File: config.mk
export PLATFORM = ihp-sg13g2
export DESIGN_NAME = seg_display_arbiter
export DESIGN_NICKNAME = d
export VERILOG_FILES = /design/src/rtl/seg_display_arbiter.sv
export SDC_FILE = /design/constraint.sdc
export NUM_CORES = 1
export LEC_CHECK = 0
export ABC_AREA = 1
export BUFFER_PORTS_ARGS = -buffer_cell sg13g2_buf_1
export CORE_UTILIZATION = 55
export DETAILED_ROUTE_END_ITERATION = 10
export PLACE_DENSITY = 0.88
export REMOVE_ABC_BUFFERS = 1
export SLEW_MARGIN = 20
export SYNTH_ARGS = -nofsm -noshare
export SYNTH_HDL_FRONTEND = slang
export SYNTH_SLANG_ARGS = --single-unit
File: constraint.sdc
create_clock -name clk -period 2.9 [get_ports clk]
set_input_delay 0.435 -clock clk [delete_from_list [all_inputs] [get_ports clk]]
set_output_delay 0.435 -clock clk [all_outputs]
set_load 0.02 [all_outputs]
File: src/rtl/seg_display_arbiter.sv
// Round-robin owner arbiter for the shared seven-segment display value path.
// Latency: grant/owner/valid/pulse one edge after req; disp_data registered, tracks owner with one cycle delay.
// Backpressure: none; sources hold req high until granted and may release early via early_release[owner].
module seg_display_arbiter #(
  parameter int N_REQ  = 4,
  parameter int DATA_W = 8,
  parameter int DWELL  = 50_000_000,
  localparam int OW = (N_REQ > 1) ? $clog2(N_REQ) : 1,
  localparam int CW = $clog2(DWELL)
) (
  input  logic                      clk,
  input  logic                      rst_on,
  input  logic [N_REQ-1:0]          req,
  input  logic [N_REQ*DATA_W-1:0]   data_in,
  input  logic [N_REQ-1:0]          early_release,
  output logic [N_REQ-1:0]          grant,
  output logic [OW-1:0]             owner,
  output logic [DATA_W-1:0]         disp_data,
  output logic                      disp_valid,
  output logic                      switch_pulse
);

  typedef enum logic {IDLE = 1'b0, HOLD = 1'b1} state_t;

  state_t              state, state_d;
  logic [OW-1:0]       last, last_d, owner_d;
  logic [CW-1:0]       cnt, cnt_d;
  logic [N_REQ-1:0]    grant_d;
  logic [DATA_W-1:0]   data_d;
  logic                valid_d, pulse_d;

  logic [OW:0]               idle_pick, oth_pick, win_pick;
  logic [N_REQ-1:0]          own_mask, req_sh, rel_sh;
  logic [N_REQ*DATA_W-1:0]   own_sh, win_sh;
  logic [DATA_W-1:0]         own_data, win_data;
  logic                      own_req, own_rel, dwell_end, take;

  // Search base+1, base+2, ... (mod N_REQ); returns {found, index} of the first set mask bit.
  function automatic logic [OW:0] rr_pick(input logic [OW-1:0] base, input logic [N_REQ-1:0] mask);
    logic [OW:0]      r;
    logic [N_REQ-1:0] sh;
    int               idx;
    r = '0;
    // Walk from farthest to nearest so the nearest candidate overwrites the result.
    for (int k = N_REQ; k >= 1; k--) begin
      idx = (int'(base) + k) % N_REQ;
      sh  = mask >> idx;
      if (sh[0]) r = {1'b1, OW'(idx)};
    end
    return r;
  endfunction

  // Candidate winners and owner-side views of the request, release and data inputs.
  always_comb begin
    own_mask  = N_REQ'(1) << owner;
    req_sh    = req >> owner;
    rel_sh    = early_release >> owner;
    own_req   = req_sh[0];
    own_rel   = rel_sh[0];
    dwell_end = (cnt == CW'(DWELL - 1));
    // In HOLD, last equals owner, so both searches start just after the owner.
    idle_pick = rr_pick(last, req);
    oth_pick  = rr_pick(owner, req & ~own_mask);
    win_pick  = (state == IDLE) ? idle_pick : oth_pick;
    own_sh    = data_in >> (int'(owner) * DATA_W);
    win_sh    = data_in >> (int'(win_pick[OW-1:0]) * DATA_W);
    own_data  = own_sh[DATA_W-1:0];
    win_data  = win_sh[DATA_W-1:0];
  end

  // Next-state and next-output decision: grant from IDLE, release/drop, dwell expiry.
  always_comb begin
    state_d = state;
    grant_d = grant;
    owner_d = owner;
    last_d  = last;
    cnt_d   = cnt;
    data_d  = disp_data;
    valid_d = disp_valid;
    pulse_d = 1'b0;
    take    = 1'b0;

    case (state)
      IDLE: begin
        if (idle_pick[OW]) take = 1'b1;
      end
      HOLD: begin
        if (!own_req || own_rel) begin
          // End of ownership wins over a coincident dwell expiry.
          if (oth_pick[OW]) begin
            take = 1'b1;
          end else begin
            state_d = IDLE;
            grant_d = '0;
            owner_d = '0;
            valid_d = 1'b0;
            cnt_d   = '0;
          end
        end else if (dwell_end) begin
          if (oth_pick[OW]) begin
            take = 1'b1;
          end else begin
            // Nobody waiting: the owner keeps the display for another dwell period.
            cnt_d  = '0;
            data_d = own_data;
          end
        end else begin
          cnt_d  = cnt + CW'(1);
          data_d = own_data;
        end
      end
      default: state_d = IDLE;
    endcase

    if (take) begin
      state_d = HOLD;
      grant_d = N_REQ'(1) << win_pick[OW-1:0];
      owner_d = win_pick[OW-1:0];
      last_d  = win_pick[OW-1:0];
      cnt_d   = '0;
      data_d  = win_data;
      valid_d = 1'b1;
      pulse_d = 1'b1;
    end
  end

  // State, pointer, dwell counter and registered outputs; reset clears everything asynchronously.
  always_ff @(posedge clk or negedge rst_on) begin
    if (!rst_on) begin
      state        <= IDLE;
      grant        <= '0;
      owner        <= '0;
      last         <= OW'(N_REQ - 1);
      cnt          <= '0;
      disp_data    <= '0;
      disp_valid   <= 1'b0;
      switch_pulse <= 1'b0;
    end else begin
      state        <= state_d;
      grant        <= grant_d;
      owner        <= owner_d;
      last         <= last_d;
      cnt          <= cnt_d;
      disp_data    <= data_d;
      disp_valid   <= valid_d;
      switch_pulse <= pulse_d;
    end
  end

endmodule

==> flow_summary.yaml, run 1 <==
yosys:
  ys_warn_count: 1
  yosysSeqAreaShare: 0.372
  syn_area_mm2: 0.00592
  avgSynthCellArea_um2: 12.5
  ys_types: 29
  synthCells: 472
  ys_ff_latch: 45
  ys.flop_type: "dfrbpq_1"
worst_setup_path:
  crit_family: "simple AND/OR/NAND/NOR gates"
  path_max_fanout: 8
  max_stage_delay_ns: 0.25
  crit_chain: "buf_1 > inv_2 > nand2_1 > nor2b_1 > nor2_1 > nand2_1 > nor2_2 > nand2_2 > nand2_2 > nand2_2 > nand2_2 > buf_1 > inv_2 > nor2_2 > buf_1 > nand2b_1 > nor2b_2"
  worst-path-buf-inv: 5
  startpoint_type: "register"
  crit_arrival_ns: 2.10
  cp.required_ns: 3.01
  rrSetupSlack_ns: 0.92
  crit_slowest_cell: "dfrbpq_1"
  path_class: "register to register"
  cp_common_cell: "nand2_2"
  worstSetupEndpointType: "register"
floorplan:
  start_util: 0.562
  n_tap_cell: 0
  placementRows: 27
  die_area_mm2: 0.0193
  ios: 58
  coreArea_mm2: 0.0105
  dieHeight_um: 139
  die_x_um: 139
clock_tree:
  numCtsBuffers: 9
  htreeDepth: 3
  cts.clk_slew.worst_paths_ns: 0.05
  clock_sinks: 45
  cts_setup_buffers: 0
  cts_root_buffer: "buf_4"
  cts_tree: "built"
  cts_resized: 0
  clkLatencyLatePin_ns: 0.23
  clock_path_buffers: 2
  postCtsHoldBufs: 0
final_layout:
  nFillCells: 590
  drive_gt1_frac: 0.122
  multi_input_area_mm2: 0.00323
  area_growth_pct: 8.79
  nets: 591
  regArea_mm2: 0.00220
  n_antenna_cell: 0
place:
  hpwl_um: 9720
  portBuffers: 57
  finalWeightedCongestion: 0.569
  post-place-ws_ns: 0.919
hold_path:
  hp-class: "register to register"
detailed_routing:
  drtIter0Drc: 307
  ant_nets: 0
  firstDrtPassIters: 5
  wire_per_inst_um: 21.5
  route.detailed.drc: 0
  vias_per_cell: 6.03
  vias: 3319
  wl_um: 11800
sta:
  tns_ns: 0
  max_slew_margin: 0.861
  final.min_clock_period_ns: 1.98
  layout_setup_ws_ns: 0.919
  skew_ns: 0.0115
  drv_fanout: 0
  report.final.slew_viol_count: 0
  finalHoldViolations: 0
  max_freq_mhz: 505
  rsz0062_at_grt: "no"
  finalCritPeriodShare: 0.683
  hold_slack_ns: 0.304
  worst_slew_pin_slew_ns: 0.348
  setup_viol: 0
job:
  maxCapViolCount: 0
global_route:
  grt_pass1_wl_um: 19000
  grt_max_degree: 9
  first_global_vias: 3158
  antenna_found_initial: 0
  grtUsageTotal: 0.0849
  grt_overflow: 0
power:
  p_leak_uw: 0.280
  ir_drop_v: 0.00626
  power-per-cell-area_mw_per_mm2: 474
run_status:
  outcome: "completed"
[worst reg2reg max path, stage by stage (launching register included)]
cell	delay, ns
dfrbpq_1	0.25
buf_1	0.20
inv_2	0.10
nand2_1	0.07
nor2b_1	0.05
nor2_1	0.05
nand2_1	0.07
nor2_2	0.13
nand2_2	0.08
nand2_2	0.04
nand2_2	0.09
nand2_2	0.05
buf_1	0.21
inv_2	0.07
nor2_2	0.06
buf_1	0.17
nand2b_1	0.10
nor2b_2	0.09
[flip-flops by register name, indices dropped and copies added (netlist names)]
name	flops
disp_valid	1
switch_pulse	1
grant	4
cnt	26
disp_data	8
owner	2
last	2
state	1
[per-stage QoR]
stage | power, uW | cells | cell area (um2) | util
after floorplan | 2330 | 459 | 5720 | -
after global placement | 2730 | 538 | 6300 | 0.598
after detailed placement | 2790 | 538 | 6300 | 0.598
after CTS | 3050 | 550 | 6440 | 0.612
after global routing | 3290 | 550 | 6440 | 0.612
final | 3060 | 550 | 6440 | 0.612
[final timing paths]
| path | startpoint | to | depth (start not counted) |
|---|---|---|---|
| setup / recovery | owner[0] | disp_data[3] | 17 |
| hold / removal | grant[3] | grant[3] | 2 |
| setup reg to reg | owner[0] | disp_data[3] | 17 |
| hold reg to reg | grant[3] | grant[3] | 2 |
| max in group asynchronous | rst_on | disp_data[5] | 4 |
| min in group asynchronous | rst_on | cnt[2] | 1 |
[logic make-up after synthesis]
family	Yosys count	share of synthesized area
xor+xnor	5	0.0123
compound gates	55	0.0909
buf+inv	63	0.0830
simple gates	304	0.442
flops	45	0.372
[routing by layer]
layer / wire length, um / global-route usage / vias up
Metal2: 6140 / 0.229 / 1472
Metal3: 4880 / 0.121 / 140
Metal5: 49 / 0 / -
Metal4: 752 / 0.00486 / 5
Metal1: - / - / 1702
[layout by cell type (no fill, tap or decap), types with 9 or more instances in the layout]
master,synthesis,final
nand2_1,128,128
buf_1,1,79
nor2_1,49,49
inv_1,43,46
dfrbpq_1,45,45
nand3_1,34,34
o21ai_1,28,28
nor3_1,20,20
nand2_2,18,18
nor2b_2,15,15
a22oi_1,12,12
a21oi_1,11,11
nor2b_1,10,10
nand2b_1,9,9
buf_4,2,9
[power by group]
| part | internal [uW] | switching, uW | total (uW) |
|---|---|---|---|
| Combinational | 604 | 1050 | 1660 |
| Clock | 117 | 141 | 258 |
| Sequential | 1070 | 72.0 | 1140 |
| Total | 1790 | 1270 | 3060 |
[final cells by class]
class / count / area share
Sequential cell: 45 / 0.342
Multi-Input combinational cell: 364 / 0.501
Clock inverter: 3 / 0.00253
Clock buffer: 9 / 0.0203
Timing Repair Buffer: 79 / 0.0890
Inverter: 50 / 0.0453
[cells in the mapped netlist, types with 2 or more instances]
cell / number / area share
nand2_1: 128 / 0.16
nor2_1: 49 / 0.060
dfrbpq_1: 45 / 0.37
inv_1: 43 / 0.040
nand3_1: 34 / 0.052
o21ai_1: 28 / 0.043
nor3_1: 20 / 0.031
nand2_2: 18 / 0.033
nor2b_2: 15 / 0.032
a22oi_1: 12 / 0.022
a21oi_1: 11 / 0.017
nor2b_1: 10 / 0.015
nand2b_1: 9 / 0.014
nor2_2: 8 / 0.015
nor3_2: 6 / 0.017
buf_2: 5 / 0.0077
buf_8: 5 / 0.020
inv_2: 5 / 0.0061
xnor2_1: 3 / 0.0074
a21o_1: 2 / 0.0043
a21oi_2: 2 / 0.0049
and2_1: 2 / 0.0031
buf_4: 2 / 0.0049
inv_4: 2 / 0.0037
nand4_1: 2 / 0.0037
nor4_2: 2 / 0.0074
xor2_1: 2 / 0.0049
No activity file was read; power rests on OpenSTA's default activity.
==> run 2, diff against run 1 <==
==> constraint.sdc (replaced) <==
create_clock -name clk -period 1.95 [get_ports clk]
set_input_delay 0.2925 -clock clk [delete_from_list [all_inputs] [get_ports clk]]
set_output_delay 0.2925 -clock clk [all_outputs]
set_load 0.02 [all_outputs]
==> run 2 against run 1 <==
  * Clock power is 45% higher
  * Utilization grew 0.53 points
  * Fmax grew 16%
  * Worst setup slack worse by 0.68 ns
  * Via count rose by 0.69%
  * Global-route usage fell by 0.26 points
  * Sequential share of layout area decreased by 0.30 points
  * Combinational power increased by 51%
  * Non-clock buffer count rose by 3
  * Die area unchanged
  * Clock skew down 0.0053 ns
  * Total power is 49% higher
  * Largest cell class unchanged
==> flow_summary.yaml, run 2 (synthesis gave the netlist of run 1 again) <==
final_layout:
  fin_cells: 553
  final_cell_mix: "128 x nand2_1, 79 x buf_1, 49 x nor2_1"
  regArea_mm2: 0.00220
  reg_top3: "cnt: 26 flops, disp_data: 8 flops, grant: 4 flops"
  n_antenna_cell: 0
  nets: 594
  multi_input_area_mm2: 0.00323
  final_common_cell: "nand2_1"
  drive_gt1_frac: 0.127
  design_area_mm2: 0.00650
  area_growth_pct: 9.74
  regMostFlops: "cnt"
  nFillCells: 574
  largest_register_ffs: 26
detailed_routing:
  route.detailed.drc: 0
  drtIter0Drc: 297
  metal3_length_um: 4900
  top_layer_used: "Metal5"
  drt-metal2-wl_um: 6070
  wl_um: 11600
  wl_metal4_um: 644
  vias_per_cell: 6.04
  wire_per_inst_um: 21.0
  ant_nets: 0
  firstDrtPassIters: 5
  vias: 3342
global_route:
  grtUsageTotal: 0.0823
  grt_max_degree: 9
  grt_overflow: 0
  first_global_vias: 3151
  antenna_found_initial: 0
  grt_pass1_wl_um: 18700
sta:
  finalHoldViolations: 0
  rsz0062_at_grt: "no"
  hold_slack_ns: 0.306
  finalCritPeriodShare: 0.878
  skew_ns: 0.00614
  final.min_clock_period_ns: 1.71
  setup_viol: 0
  max_freq_mhz: 584
  worst_slew_pin_slew_ns: 0.291
  tns_ns: 0
  max_slew_margin: 0.884
  report.final.slew_viol_count: 0
  drv_fanout: 0
worst_setup_path:
  startpoint_type: "register"
  worstSetupEndpointType: "register"
  crit_arrival_ns: 1.82
  path_max_fanout: 8
  cp.required_ns: 2.06
  path_class: "register to register"
place:
  placed_area_mm2: 0.00635
  portBuffers: 57
  finalWeightedCongestion: 0.566
  dpl.cell_count: 541
  hpwl_um: 9770
run_status:
  outcome: "completed"
floorplan:
  placementRows: 27
  coreArea_mm2: 0.0105
  die_x_um: 139
  dieHeight_um: 139
  ios: 58
  die_area_mm2: 0.0193
  start_util: 0.562
  n_tap_cell: 0
power:
  p_leak_uw: 0.281
  ir_drop_v: 0.00895
  power_uw: 4570
  power-per-cell-area_mw_per_mm2: 703
clock_tree:
  clock_sinks: 45
  clock_path_buffers: 2
  clkLatencyLatePin_ns: 0.22
  cts_resized: 0
  cts.clk_slew.worst_paths_ns: 0.05
  cts_setup_buffers: 0
  numCtsBuffers: 9
  cts_tree: "built"
  cts_root_buffer: "buf_4"
  htreeDepth: 3
  postCtsHoldBufs: 0
hold_path:
  hp-class: "register to register"
job:
  maxCapViolCount: 0
[run 2: cell count changes in the layout (fill, tap and decap cells not counted)]
cell   change
buf_8      +2
buf_2      +1
[run 2: final cells by class]
| type | instances | area share |
|---|---|---|
| Clock buffer | 9 | 0.0201 |
| Clock inverter | 3 | 0.00251 |
| Inverter | 50 | 0.0449 |
| Multi-Input combinational cell | 364 | 0.496 |
| Sequential cell | 45 | 0.339 |
| Timing Repair Buffer | 82 | 0.0969 |
[run 2: final timing paths]
check | start | to | slack (ns) | depth (start not counted)
setup / recovery | owner[0] | disp_data[2] | 0.24 | 15
hold / removal | grant[3] | grant[3] | 0.31 | 2
setup reg to reg | owner[0] | disp_data[2] | 0.24 | 15
hold reg to reg | grant[3] | grant[3] | 0.31 | 2
max in group asynchronous | rst_on | owner[1] | 1.05 | 3
min in group asynchronous | rst_on | cnt[1] | 0.36 | 1
[run 2: critical path, cell delays in order, from the launching register on]
cell	delay [ns]
dfrbpq_1	0.27
buf_1	0.19
nor3_1	0.08
nor2_1	0.07
nand2_1	0.06
nor2_2	0.14
nand2_2	0.08
nand2_2	0.04
nand2_2	0.09
nand2_2	0.09
buf_1	0.16
nor2_2	0.12
nand2_1	0.05
nand2_1	0.06
nor2b_2	0.06
nor2b_2	0.03
[run 2: power by group]
group	total, uW	internal, uW	switching, uW
Clock	374	174	199
Sequential	1690	1590	105
Combinational	2500	954	1540
[run 2: metrics by stage]
| step | setup WS (ns) | utilization |
|---|---|---|
| 3_5_place_dp | 0.171 | 0.603 |
| 3_3_place_gp | 0.243 | 0.603 |
| 6_report | 0.239 | 0.617 |
| 5_1_grt | 0.0618 | 0.617 |
| 2_1_floorplan | 0.182 | - |
| 4_1_cts | 0.247 | 0.617 |
[run 2: metal layers]
layer	vias to the layer above	track usage
Metal1	1706	-
Metal2	1501	0.219
Metal3	133	0.121
Metal4	2	0.00194
Metal5	-	0
==> run 3, diff against run 2 <==
--- a/config.mk
+++ b/config.mk
@@ -11,6 +11,7 @@
 export DETAILED_ROUTE_END_ITERATION = 10
 export PLACE_DENSITY = 0.88
 export REMOVE_ABC_BUFFERS = 1
+export SETUP_SLACK_MARGIN = 0.5
 export SLEW_MARGIN = 20
 export SYNTH_ARGS = -nofsm -noshare
 export SYNTH_HDL_FRONTEND = slang
==> run 3 against run 2 <==
  * Hold slack improved by 0.0074 ns
  * Clock-buffer cell count unchanged
  * Sequential power about the same
  * First-iteration DRC count increased by 41%
  * Critical path depth unchanged
  * Sequential share of layout area decreased by 4.1 points
  * Register-to-register slack improved by 0.13 ns
  * Combinational power increased by 50%
  * Fmax increased by 8.2%
  * Utilization increased by 8.8 points
==> flow_summary.yaml, run 3 (synthesis gave the netlist of run 1 again) <==
clock_tree:
  cts_tree: "built"
  cts.clk_slew.worst_paths_ns: 0.05
  clock_path_buffers: 2
  cts_root_buffer: "buf_4"
  htreeDepth: 3
  clock_sinks: 45
  numCtsBuffers: 9
  postCtsHoldBufs: 0
  clkLatencyLatePin_ns: 0.23
final_layout:
  final_common_cell: "buf_1"
  multi_input_area_mm2: 0.00350
  largest_register_ffs: 26
  regArea_mm2: 0.00222
  nets: 647
  regMostFlops: "cnt"
  final_cell_mix: "109 x buf_1, 77 x nand2_1, 69 x nand2_2"
  drive_gt1_frac: 0.294
  n_antenna_cell: 0
  post-route-util: 0.705
  area_growth_pct: 25.5
  nFillCells: 470
  reg_top3: "cnt: 26 flops, disp_data: 8 flops, grant: 4 flops"
detailed_routing:
  vias_per_cell: 6.30
  wire_per_inst_um: 23.7
  wl_um: 14400
  vias: 3816
  ant_nets: 0
  firstDrtPassIters: 5
  drtIter0Drc: 418
  route.detailed.drc: 0
sta:
  max_freq_mhz: 633
  finalHoldViolations: 0
  max_slew_margin: 0.904
  final.min_clock_period_ns: 1.58
  tns_ns: 0
  skew_ns: 0.00605
  finalCritPeriodShare: 0.811
  setup_viol: 0
  drv_fanout: 0
  report.final.slew_viol_count: 0
  rsz0062_at_grt: "yes"
  worst_slew_pin_slew_ns: 0.241
  hold_slack_ns: 0.314
worst_setup_path:
  startpoint_type: "register"
  crit-reg2reg-launch: "owner[0]"
  worst-path-buf-inv: 5
  worstSetupEndpointType: "register"
  crit_arrival_ns: 1.67
  path_max_fanout: 6
  max_stage_delay_ns: 0.25
  crit_chain: "buf_2 > nand2_2 > nand3_1 > nand2_1 > nor2_2 > nand2_2 > nand2_2 > nand2_2 > buf_1 > buf_1 > buf_1 > buf_2 > a21oi_2 > nand2_2 > o21ai_1"
  crit_slowest_cell: "dfrbpq_2"
  cp.required_ns: 2.04
  path_class: "register to register"
  cp-startpoint: "owner[0]"
  crit_family: "simple AND/OR/NAND/NOR gates"
  cp_common_cell: "nand2_2"
run_status:
  outcome: "completed"
power:
  power-per-cell-area_mw_per_mm2: 786
  p_leak_uw: 0.250
  ir_drop_v: 0.0109
floorplan:
  coreArea_mm2: 0.0105
  start_util: 0.562
  die_area_mm2: 0.0193
  n_tap_cell: 0
  placementRows: 27
  ios: 58
  dieHeight_um: 139
  die_x_um: 139
hold_path:
  hp-class: "register to register"
  worstHoldStart: "grant[3]"
place:
  portBuffers: 57
  hpwl_um: 9770
  finalWeightedCongestion: 0.566
global_route:
  first_global_vias: 3281
  grt_max_degree: 9
  grt_overflow: 0
  grtUsageTotal: 0.0869
  antenna_found_initial: 0
  grt_pass1_wl_um: 19600
job:
  maxCapViolCount: 0
-- run 3: changes by cell type in the layout (fill, tap and decap cells not counted), moves of 8 or more --
cell / change
nand2_1: -51
nand2_2: +51
buf_1: +30
buf_8: +12
buf_2: +9
nor2_1: -9
nor2_2: +9
inv_1: -8
-- run 3: metal layers --
layer | global-route usage | vias up | wire length [um]
Metal1 | - | 1820 | -
Metal2 | 0.235 | 1725 | 7290
Metal3 | 0.124 | 267 | 5450
Metal4 | 0.00413 | 4 | 1620
Metal5 | 0 | - | 10
-- run 3: layout make-up --
type / count / share of cell area
multi-input combinational: 364 / 0.472
timing repair buffer: 135 / 0.167
sequential: 45 / 0.298
clock buffer: 9 / 0.0176
inverter: 50 / 0.0432
clock inverter: 3 / 0.00220
-- run 3: path summary, 6_finish.rpt --
path,endpoint,slack [ns],cells after the start
min in group asynchronous,cnt[1],0.35,1
worst max-delay path,cnt[18],0.37,15
worst min register to register,grant[3],0.31,2
worst min-delay path,grant[3],0.31,2
worst max register to register,cnt[18],0.37,15
max in group asynchronous,owner[1],1.05,3
-- run 3: repair_timing --
action                                  CTS  global route
pin swaps                                12            43
endpoints found under the setup margin   42            42
setup buffers                            23            30
gates resized for setup                  28            94
-- run 3: tightest hold or removal path: cells and delay by family, from the launching register on --
| kind | cells | cell delay [ns] |
|---|---|---|
| flip-flops | 1 | 0.19 |
| AND/OR/NAND/NOR | 1 | 0.05 |
| AO/OA/AOI/OAI | 1 | 0.04 |
-- run 3: through the flow --
step | std cells | cell area (um2) | total power, uW | worst slack (ns)
4_1_cts | 576 | 6820 | 4900 | 0.487
6_report | 606 | 7430 | 5840 | 0.369
2_1_floorplan | 459 | 5720 | 3470 | 0.182
3_5_place_dp | 541 | 6350 | 4200 | 0.171
3_3_place_gp | 541 | 6350 | 4110 | 0.243
5_1_grt | 606 | 7430 | 6190 | 0.296
-- run 3: where the power goes --
part	internal (uW)	switching (uW)	total (uW)
clock	174	204	378
sequential	1600	111	1710
combinational	1690	2070	3760
